## src/rtl/rom_burst_arbiter.sv

```systemverilog
// rom_burst_arbiter
//   Round-robin burst read controller for one synchronous-read ROM shared by two
//   requesters. A granted burst streams len+1 consecutive (wrapping) addresses to
//   the ROM and returns each word to its owner as a one-cycle response pulse,
//   with the final beat flagged.
//
// Ports
//   clk, rst                  clock and asynchronous active-high reset
//   reqN_valid/addr/len       burst request from requester N (len = beats - 1)
//   reqN_ready                request accepted on valid & ready at a rising edge
//   rspN_valid/data/last      response stream to requester N
//   rom_addr                  registered ROM address
//   rom_dout                  ROM read data (one-cycle registered latency)
//   busy                      controller is not idle
module rom_burst_arbiter #(
    parameter int unsigned DATA_WIDTH = 8,
    parameter int unsigned ADDR_WIDTH = 4,
    parameter int unsigned LEN_WIDTH  = 4
) (
    input  logic                  clk,
    input  logic                  rst,

    input  logic                  req0_valid,
    input  logic [ADDR_WIDTH-1:0] req0_addr,
    input  logic [LEN_WIDTH-1:0]  req0_len,
    output logic                  req0_ready,
    output logic                  rsp0_valid,
    output logic [DATA_WIDTH-1:0] rsp0_data,
    output logic                  rsp0_last,

    input  logic                  req1_valid,
    input  logic [ADDR_WIDTH-1:0] req1_addr,
    input  logic [LEN_WIDTH-1:0]  req1_len,
    output logic                  req1_ready,
    output logic                  rsp1_valid,
    output logic [DATA_WIDTH-1:0] rsp1_data,
    output logic                  rsp1_last,

    output logic [ADDR_WIDTH-1:0] rom_addr,
    input  logic [DATA_WIDTH-1:0] rom_dout,
    output logic                  busy
);

    typedef enum logic [1:0] {IDLE, ISSUE, DRAIN} state_t;

    state_t                 state;
    logic [LEN_WIDTH-1:0]   remaining;
    logic                   last_grant;
    // Stage 1 describes the address currently on rom_addr; stage 2 describes the
    // word currently on rom_dout.
    logic                   s1_valid;
    logic                   s1_owner;
    logic                   s2_valid;
    logic                   s2_last;
    logic                   s2_owner;

    logic                   idle;
    logic                   accept;
    logic                   sel;
    logic [ADDR_WIDTH-1:0]  sel_addr;
    logic [LEN_WIDTH-1:0]   sel_len;

    assign idle = (state == IDLE);
    assign busy = ~idle;

    // On a tie the port that was not granted last wins. Ready is held low while
    // reset is asserted so nothing can be handshaken during reset.
    assign req0_ready = idle & ~rst & req0_valid & (~req1_valid | last_grant);
    assign req1_ready = idle & ~rst & req1_valid & (~req0_valid | ~last_grant);

    assign accept   = req0_ready | req1_ready;
    assign sel      = req1_ready;
    assign sel_addr = sel ? req1_addr : req0_addr;
    assign sel_len  = sel ? req1_len  : req0_len;

    always_ff @(posedge clk or posedge rst) begin
        if (rst) begin
            state      <= IDLE;
            remaining  <= '0;
            last_grant <= 1'b1;
            rom_addr   <= '0;
            s1_valid   <= 1'b0;
            s1_owner   <= 1'b0;
            s2_valid   <= 1'b0;
            s2_last    <= 1'b0;
            s2_owner   <= 1'b0;
            rsp0_valid <= 1'b0;
            rsp0_data  <= '0;
            rsp0_last  <= 1'b0;
            rsp1_valid <= 1'b0;
            rsp1_data  <= '0;
            rsp1_last  <= 1'b0;
        end else begin
            // Return pipeline: route the word on rom_dout to the stage-2 owner.
            rsp0_valid <= s2_valid & ~s2_owner;
            rsp0_last  <= s2_valid & s2_last & ~s2_owner;
            rsp1_valid <= s2_valid & s2_owner;
            rsp1_last  <= s2_valid & s2_last & s2_owner;
            if (s2_valid && !s2_owner) rsp0_data <= rom_dout;
            if (s2_valid &&  s2_owner) rsp1_data <= rom_dout;

            // The address on rom_addr is the last one when no beats remain.
            s2_valid <= s1_valid;
            s2_last  <= s1_valid & (remaining == '0);
            s2_owner <= s1_owner;

            unique case (state)
                IDLE: begin
                    if (accept) begin
                        rom_addr   <= sel_addr;
                        remaining  <= sel_len;
                        s1_valid   <= 1'b1;
                        s1_owner   <= sel;
                        last_grant <= sel;
                        state      <= ISSUE;
                    end
                end
                ISSUE: begin
                    if (remaining == '0) begin
                        s1_valid <= 1'b0;
                        state    <= DRAIN;
                    end else begin
                        rom_addr  <= rom_addr + 1'b1;  // wraps naturally
                        remaining <= remaining - 1'b1;
                    end
                end
                DRAIN: begin
                    // Leave at the edge that registers the owner's last response.
                    if (s2_valid && s2_last) state <= IDLE;
                end
                default: state <= IDLE;
            endcase
        end
    end

endmodule

```

## config.mk

```make
export PLATFORM = asap7
export DESIGN_NAME = rom_burst_arbiter
export DESIGN_NICKNAME = d
export VERILOG_FILES = /design/src/rtl/rom_burst_arbiter.sv
export SDC_FILE = /design/constraint.sdc
export NUM_CORES = 1
export LEC_CHECK = 0
export ABC_AREA = 1
export BUFFER_PORTS_ARGS = -buffer_cell BUFx2_ASAP7_75t_R
export CORE_UTILIZATION = 43
export CORNER = WC
export CTS_CLUSTER_DIAMETER = 50
export DETAILED_ROUTE_END_ITERATION = 8
export HOLD_SLACK_MARGIN = 15.0
export PLACE_DENSITY = 0.68
export REMOVE_ABC_BUFFERS = 1
export SLEW_MARGIN = 20
export SYNTH_ARGS = -nofsm -noshare
export SYNTH_HDL_FRONTEND = slang
export SYNTH_SLANG_ARGS = --single-unit
```

## constraint.sdc

```tcl
# times in ps, capacitances in fF
create_clock -name clk -period 495 [get_ports clk]
set_input_delay 24.75 -clock clk [delete_from_list [all_inputs] [get_ports clk]]
set_output_delay 24.75 -clock clk [all_outputs]
set_load 1 [all_outputs]
```

==> results of run 1 <==
## state kept, by name (all words and copies together) (netlist names), 2 cells and up
register,flops
rom_addr,4
rsp1_data,8
remaining,4
state,2
rsp0_data,8
## cells in the final DEF (no fill, tap or decap), drive strengths merged
cell	netlist	routed
AND3	5	5
XOR2	1	1
OAI21	17	17
AND2	7	7
BUF	2	102
NAND2	10	10
NAND3	3	3
INV	41	43
NOR2	33	33
TIEHI	1	36
AOI22	1	1
OR3	9	9
AOI21	13	13
AO21	22	22
OAI22	1	1
DFFASRHQN	36	36
OA21	1	1
## critical path: stages, from the launching register on
cell	delay [ps]
DFFASRHQNx1	139
NAND2x2	49
NOR2x2	42
NAND2x1	54
INVx1	37
BUFx2	39
## report_power, final
| part | internal [W] | total, W | switching [W] | leakage (nW) |
|---|---|---|---|---|
| Clock | 0.0000163 | 0.0000402 | 0.0000239 | 11.4 |
| Sequential | 0.000109 | 0.000135 | 0.0000256 | 82.5 |
| Combinational | 0.0000929 | 0.000204 | 0.000111 | 255 |
## what timing repair did
| action | CTS | global route |
|---|---|---|
| setup buffers | 0 | 4 |
| endpoints found under the hold margin | 25 | 8 |
| setup endpoints to repair | 0 | 1 |
| hold buffers | 31 | 3 |
## per-stage QoR
stage | total power (W) | util (%) | instance area, um^2
floorplan | 0.000285 | - | 29.4
global placement | 0.000330 | 55.9 | 35.2
detailed placement | 0.000332 | 55.9 | 35.2
CTS | 0.000377 | 60.7 | 38.2
global route | 0.000398 | 62.0 | 39.1
finish | 0.000379 | 62.0 | 39.1
## path summary, 6_finish.rpt
| path | startpoint | to | slack, ps | cells after the start |
|---|---|---|---|---|
| worst max-delay path | state[1] | req1_ready | 28 | 5 |
| worst max register to register | state[1] | rom_addr[0] | 63 | 7 |
| worst min register to register | s1_valid | s2_valid | 71 | 1 |
| min in group asynchronous | rst | rom_addr[3] | 35 | 5 |
| worst min-delay path | req0_addr[2] | rom_addr[2] | 17 | 5 |
| max in group asynchronous | rst | remaining[3] | 316 | 7 |
## cell families after synthesis
family,share of synthesized area (%)
other,0.156
buffers and inverters,7.17
xor gates and xnor gates,0.572
AOI/OAI and AO/OA,20.7
DFF,48.6
and+or+nand+nor,22.7
## layer usage
metal,routed length (um),GRT usage [%],vias to the layer above
M3,266,14.4,112
M4,42,2.23,46
M1,-,-,874
M6,0,0,0
M2,206,16.4,1167
M7,0,0,-
M5,38,3.51,0
## area by class of cell
type	instances	area share, %
timing repair buffer	96	18.4
sequential	36	34.9
multi-input combinational	123	31.6
clock inverter	2	0.410
clock buffer	6	1.46
inverter	41	4.81
tie	36	4.03
tap	58	4.33
==> results.yml, run 1 <==
sta:
  whs_ps: 16.6
  finalSetupViolations: 0
  relSlewSlack_pct: 29.2
  rsz0062_at_grt: "no"
  period_share_pct: 94.3
  hold_viol: 0
  min_period_ps: 467
  finalMaxSlewViolations: 0
  worst_slack_ps: 28.3
  fmax_mhz: 2140
  fin_skew_ps: 10.3
  tightest_slew_ps: 227
  fin_setup_tns_ps: 0
outcome:
  outcome: "completed"
power_and_ir_drop:
  power.density_nw_per_um2: 9710
  p_leak_nw: 348
  irDropWorstVdd_v: 0.00218
logic_synthesis:
  synth_area_um2: 28.1
  ys_ff_latch: 36
  ys_warn_count: 1
  synth_common_cells: "INVx1 (38), DFFASRHQNx1 (36), NOR2x1 (30)"
  synthArstFlopShare_pct: 100
  ys_types: 21
  synthFlopType: "DFFASRHQNx1"
  yosysMostFrequentCell: "INVx1"
  yosysSeqAreaShare_pct: 48.6
  yosys.area.top_type: "DFFASRHQNx1"
  synthTopCellsByArea: "DFFASRHQNx1 (49%), NOR2x1 (9.4%), OAI21x1 (7.1%), AO21x1 (6.9%), INVx1 (5.9%)"
  syn_avg_cell_area_um2: 0.138
  yosysTopAreaCellShare_pct: 48.6
  syn_inst: 203
clocking:
  cts_buffer_depth: 2
  clk_root_buffer_cell: "BUFx2"
  cts.sinks: 36
  clock_latency_ps: 80
  cts_buffers: 5
  cts.clk_slew.worst_paths_ps: 59
  htree_levels: 2
  cts_resized: 0
  cts_tree: "done"
global_route:
  grt_pass1_vias: 2159
  grt_pass1_wl_um: 955
  grt_overflow_total: 0
  grt_max_degree: 37
  track_usage_pct: 7.42
floorplan:
  rows: 29
  die-area_um2: 102
  chipHeight_um: 10.1
  initial_core_util_pct: 44.5
  io_pins: 55
  design.core.area_um2: 63.0
  fp.dieW_um: 10.1
setup_path:
  crit_fanout: 9
  crit_path_start_kind: "flip-flop"
  worstSetupPathType: "flip-flop to output port"
  arrival_ps: 442
  required_ps: 470
  endpoint_kind: "output port"
place:
  place_ws_ps: 82.5
  dp_cells: 350
  io_buffers: 54
  place_congestion: 0.543
  detailed_place_hpwl_um: 414
routing:
  routedWlPerCell_um: 1.39
  drcViolationCount: 0
  drt_first_iter_violations: 19
  ant_nets: 0
  routed_via_density: 5.53
  firstDrtPassIters: 3
  wl_um: 554
  num_vias: 2199
layout:
  syn_to_final_growth_pct: 39.3
  diodes: 0
  seqCellArea_um2: 13.6
  fill_cells: 374
  multi_input_area_um2: 12.3
  final_cells: 398
  layout.nets: 367
  drive_gt1_share_pct: 35.9
run:
  maxCapViolations: 0
worst_hold_path:
  min_path_type: "input port to flip-flop"
Power figures use the tool's default switching activity.
==> run 2, diff against run 1 <==
--- a/config.mk
+++ b/config.mk
@@ -13,7 +13,6 @@
 export DETAILED_ROUTE_END_ITERATION = 8
 export HOLD_SLACK_MARGIN = 15.0
 export PLACE_DENSITY = 0.68
-export REMOVE_ABC_BUFFERS = 1
 export SLEW_MARGIN = 20
 export SYNTH_ARGS = -nofsm -noshare
 export SYNTH_HDL_FRONTEND = slang
==> run 2 against run 1 <==
Sequential power about the same. Design area rose by 0.93%. Worst hold slack improved by 0.11 ps. Combinational power hardly changed. Routed wire length is 1.1% lower. Global-route usage down 0.45 points. Die area unchanged. Critical path type is now flip-flop to flip-flop.
==> results.yml, run 2 (synthesized netlist as in run 1, its figures left out) <==
global_route:
  grt_pass1_wl_um: 914
  track_usage_pct: 6.97
  grt_overflow_total: 0
  grt_max_degree: 37
  grt_pass1_vias: 2142
floorplan:
  io_pins: 55
  die-area_um2: 102
  chipHeight_um: 10.1
  rows: 29
  initial_core_util_pct: 44.5
  fp.dieW_um: 10.1
  design.core.area_um2: 63.0
clocking:
  clock_latency_ps: 79
  cts.clk_slew.worst_paths_ps: 55
  cts.sinks: 36
  clk_root_buffer_cell: "BUFx2"
  cts_buffer_depth: 2
  cts_buffers: 5
  htree_levels: 2
  cts_tree: "done"
setup_path:
  crit_path_max_incr_delay_ps: 132
  crit_fanout: 10
  crit_path_start_kind: "flip-flop"
  arrival_ps: 537
  endpoint_kind: "flip-flop"
  crit_chain: "BUFx2 > NOR2x2 > INVx3 > AOI21x1 > NOR2x2 > NAND2x1 > OAI21x1 > BUFx2"
  slowest_stage: "DFFASRHQNx1"
  worstSetupPathType: "flip-flop to flip-flop"
  crit_family: "flip-flops"
  cp_num_buf_inv: 3
  required_ps: 574
sta:
  whs_ps: 16.7
  relSlewSlack_pct: 27.9
  tightest_slew_ps: 231
  fin_setup_tns_ps: 0
  min_period_ps: 459
  rsz0062_at_grt: "no"
  fin_skew_ps: 8.90
  period_share_pct: 92.7
  hold_viol: 0
  fmax_mhz: 2180
  finalMaxSlewViolations: 0
  finalSetupViolations: 0
routing:
  num_vias: 2120
  ant_nets: 0
  drt-m2-wl_um: 204
  firstDrtPassIters: 2
  routed-wl-m3_um: 263
  wl_um: 548
  routedWlPerCell_um: 1.37
  drt_first_iter_violations: 17
  routed_via_density: 5.29
  drcViolationCount: 0
  dr_wl_m4_um: 51
place:
  detailed_place_hpwl_um: 411
  place_congestion: 0.514
  io_buffers: 54
  dp_cells: 349
power_and_ir_drop:
  p_switching_w: 0.000160
  irDropWorstVdd_v: 0.00220
  clkPwrFrac_pct: 11.9
  seqPwrFrac_pct: 34.9
  netSwitchingFraction_pct: 41.5
  power.density_nw_per_um2: 9760
  comb_power_share_pct: 53.2
  p_int_w: 0.000225
  p_leak_nw: 355
layout:
  fin_util_pct: 62.6
  layout_commonest_cell: "BUFx2"
  fill_cells: 377
  reg_top3: "rsp0_data: 8 flops, rsp1_data: 8 flops"
  diodes: 0
  final_cells: 401
  syn_to_final_growth_pct: 40.6
  drive_gt1_share_pct: 36.4
  mostFrequentLayoutCells: "BUFx2 (102), INVx1 (37), DFFASRHQNx1 (36), TIEHIx1 (36), NOR2x1 (30)"
  layout.nets: 370
run:
  maxCapViolations: 0
worst_hold_path:
  min_path_type: "input port to flip-flop"
outcome:
  outcome: "completed"
## run 2: per-layer routing
metal	vias to the layer above	GRT usage [%]	part of all wire [%]
M7	-	0	0
M5	0	2.62	5.1
M4	33	3.16	9.3
M1	880	-	-
M2	1100	14.0	37
M6	0	0	0
M3	107	14.3	48
## run 2: path summary, 6_finish.rpt
path / from / endpoint / slack, ps / depth (start not counted)
worst max-delay path: state[0] / remaining[3] / 36 / 8
worst min-delay path: req1_len[1] / remaining[1] / 17 / 4
worst max register to register: state[0] / remaining[3] / 36 / 8
worst min register to register: s1_owner / s2_owner / 69 / 1
max in group asynchronous: rst / rsp1_valid / 361 / 6
min in group asynchronous: rst / state[1] / 33 / 5
## run 2: power groups by stage
stage          Combinational [W]  Clock [W]  Sequential, W
2_1_floorplan           0.000152          0       0.000135
3_3_place_gp            0.000191          0       0.000138
3_5_place_dp            0.000193          0       0.000138
4_1_cts                 0.000201  0.0000465       0.000136
5_1_grt                 0.000217  0.0000486       0.000137
6_report                0.000205  0.0000456       0.000134
## run 2: area by class of cell
class,instances,area (um^2),share of cell area (%)
inverter,41,1.88,4.77
clock inverter,1,0.102,0.259
timing repair buffer,99,7.42,18.8
tap,58,1.69,4.29
multi-input combinational,123,12.3,31.3
clock buffer,7,0.773,1.96
sequential,36,13.6,34.6
tie,36,1.57,3.99
## run 2: timing repair
action	4_1_cts	5_1_grt
endpoints found under the setup margin	0	1
endpoints found under the hold margin	24	15
setup buffers	0	3
hold buffers	31	8
gates resized for setup	0	0
## run 2: through the flow
stage / worst slack, ps / total power, W / instance area, um^2
after floorplan: 23.9 / 0.000287 / 29.6
after global placement: 73.8 / 0.000329 / 35.2
after detailed placement: 63.5 / 0.000331 / 35.2
after CTS: 15.7 / 0.000384 / 38.3
after global routing: 15.2 / 0.000402 / 39.4
final: 36.4 / 0.000385 / 39.4
## run 2: worst reg2reg max path: stages, from the launching register on
cell and delay [ps]:
DFFASRHQNx1 132, BUFx2 53, NOR2x2 42, INVx3 47
AOI21x1 61, NOR2x2 47, NAND2x1 30, OAI21x1 19
BUFx2 30
==> run 3, diff against run 2 <==
--- a/config.mk
+++ b/config.mk
@@ -7,6 +7,7 @@
 export LEC_CHECK = 0
 export ABC_AREA = 1
 export BUFFER_PORTS_ARGS = -buffer_cell BUFx2_ASAP7_75t_R
+export CORE_MARGIN = 1
 export CORE_UTILIZATION = 43
 export CORNER = WC
 export CTS_CLUSTER_DIAMETER = 50
==> constraint.sdc (replaced) <==
# times in ps, capacitances in fF
create_clock -name clk -period 590 [get_ports clk]
set_input_delay 29.5 -clock clk [delete_from_list [all_inputs] [get_ports clk]]
set_output_delay 29.5 -clock clk [all_outputs]
set_load 1 [all_outputs]
==> run 3 against run 2 <==
Non-clock buffer count is 9 lower. Utilization is 1.1 points lower. Critical endpoint is now req1_ready. Sequential power is 15% lower. Highest routed layer unchanged. First-iteration DRC count is 47% higher. Critical path type is now flip-flop to output port. Largest power group unchanged.
==> results.yml, run 3 (synthesized netlist as in run 1, its figures left out) <==
routing:
  dr_wl_m4_um: 58
  routedWlPerCell_um: 1.38
  num_vias: 2095
  drt-m2-wl_um: 192
  routed-wl-m3_um: 264
  firstDrtPassIters: 4
  routed_via_density: 5.34
  wl_um: 541
  drcViolationCount: 0
  ant_nets: 0
  drt_first_iter_violations: 25
clocking:
  cts_tree: "done"
  cts.sinks: 36
  htree_levels: 2
  cts.clk_slew.worst_paths_ps: 56
  cts_buffers: 5
  clock_latency_ps: 79
  clk_root_buffer_cell: "BUFx2"
  cts_buffer_depth: 2
  cts_setup_buffers: 0
setup_path:
  arrival_ps: 449
  rr_worst_depth: 7
  crit_path_start_kind: "flip-flop"
  worstSetupPathType: "flip-flop to output port"
  endpoint_kind: "output port"
  required_ps: 561
  crit_family: "flip-flops"
  crit_path_max_incr_delay_ps: 144
  crit_chain: "NAND2x2 > NOR2x2 > NAND2x1 > INVx1 > BUFx2"
  crit_cells: 5
  crit_fanout: 9
  slowest_stage: "DFFASRHQNx1"
  cp_num_buf_inv: 2
sta:
  fin_setup_tns_ps: 0
  finalSetupViolations: 0
  fmax_mhz: 2090
  relSlewSlack_pct: 27.4
  min_period_ps: 478
  tightest_slew_ps: 232
  rsz0062_at_grt: "no"
  hold_viol: 0
  period_share_pct: 81.1
  fin_skew_ps: 8.51
  finalMaxSlewViolations: 0
global_route:
  grt_overflow_total: 0
  grt_max_degree: 37
  use_m3_pct: 14.3
  grt_pass1_wl_um: 908
  top_usage_layer: "M3"
  grt_util_m4_pct: 3.24
  grtUsagem2_pct: 14.2
  grt_pass1_vias: 2074
  track_usage_pct: 6.98
power_and_ir_drop:
  p_leak_nw: 345
  irDropWorstVdd_v: 0.00196
  power.density_nw_per_um2: 8110
  finalPower_w: 0.000314
floorplan:
  fp.dieW_um: 10.1
  chipHeight_um: 10.1
  io_pins: 55
  die-area_um2: 102
  rows: 29
  design.core.area_um2: 63.0
  initial_core_util_pct: 44.5
layout:
  seqCellArea_um2: 13.6
  mostFrequentLayoutCells: "BUFx2 (93), INVx1 (37), DFFASRHQNx1 (36), TIEHIx1 (36), NOR2x1 (30)"
  drive_gt1_share_pct: 34.7
  reg_top3: "rsp0_data: 8 flops, rsp1_data: 8 flops"
  multi_input_area_um2: 12.3
  layout_commonest_cell: "BUFx2"
  diodes: 0
  fill_cells: 363
  layout.nets: 361
  syn_to_final_growth_pct: 38.0
worst_hold_path:
  min_path_type: "input port to flip-flop"
  holdPathStages: 4
outcome:
  outcome: "completed"
place:
  detailed_place_hpwl_um: 415
  place_congestion: 0.517
  io_buffers: 54
run:
  maxCapViolations: 0
-- run 3: cell type report --
type,count,share of cell area (%)
Sequential cell,36,35.2
Multi-Input combinational cell,123,31.9
Timing Repair Buffer,90,17.7
Inverter,41,4.86
Tap cell,58,4.37
Tie cell,36,4.07
Clock buffer,6,1.47
Clock inverter,2,0.414
-- run 3: report_power, final --
group          switching (W)  internal (W)
clock network      0.0000196     0.0000137
registers          0.0000227     0.0000916
logic              0.0000910     0.0000752
-- run 3: timing repair --
action | CTS | global route
hold endpoints to repair | 24 | 3
gates resized for setup | 0 | 0
hold buffers | 30 | 3
-- run 3: path summary, 6_finish.rpt --
| path | from | to | slack (ps) |
|---|---|---|---|
| min | req1_len[1] | remaining[1] | 19 |
| max reg2reg | state[1] | rom_addr[3] | 157 |
| min in group asynchronous | rst | last_grant | 28 |
| max in group asynchronous | rst | rsp0_data[5] | 471 |
| max | state[0] | req1_ready | 112 |
| min reg2reg | s1_owner | s2_owner | 67 |
-- run 3: routing by layer --
layer	vias up	share of wire [%]
M7	-	0
M6	0	0
M5	0	4.6
M4	31	11
M3	111	49
M2	1091	35
M1	862	-
-- run 3: per-stage QoR --
stage               cells  area (um^2)  worst slack [ps]  hold slack [ps]  utilization [%]
floorplan             238         29.6               114             39.7                -
global placement      349         35.2               170             67.9             55.8
detailed placement    349         35.2               162             68.2             55.8
CTS                   387         38.1               107             16.5             60.4
global route          392         38.7              85.2             15.7             61.5
finish                392         38.7               112             18.8             61.5
-- run 3: tightest hold or removal path: stages --
cell     delay, ps
BUFx2           23
OR3x1           45
AOI21x1         20
OAI21x1         14
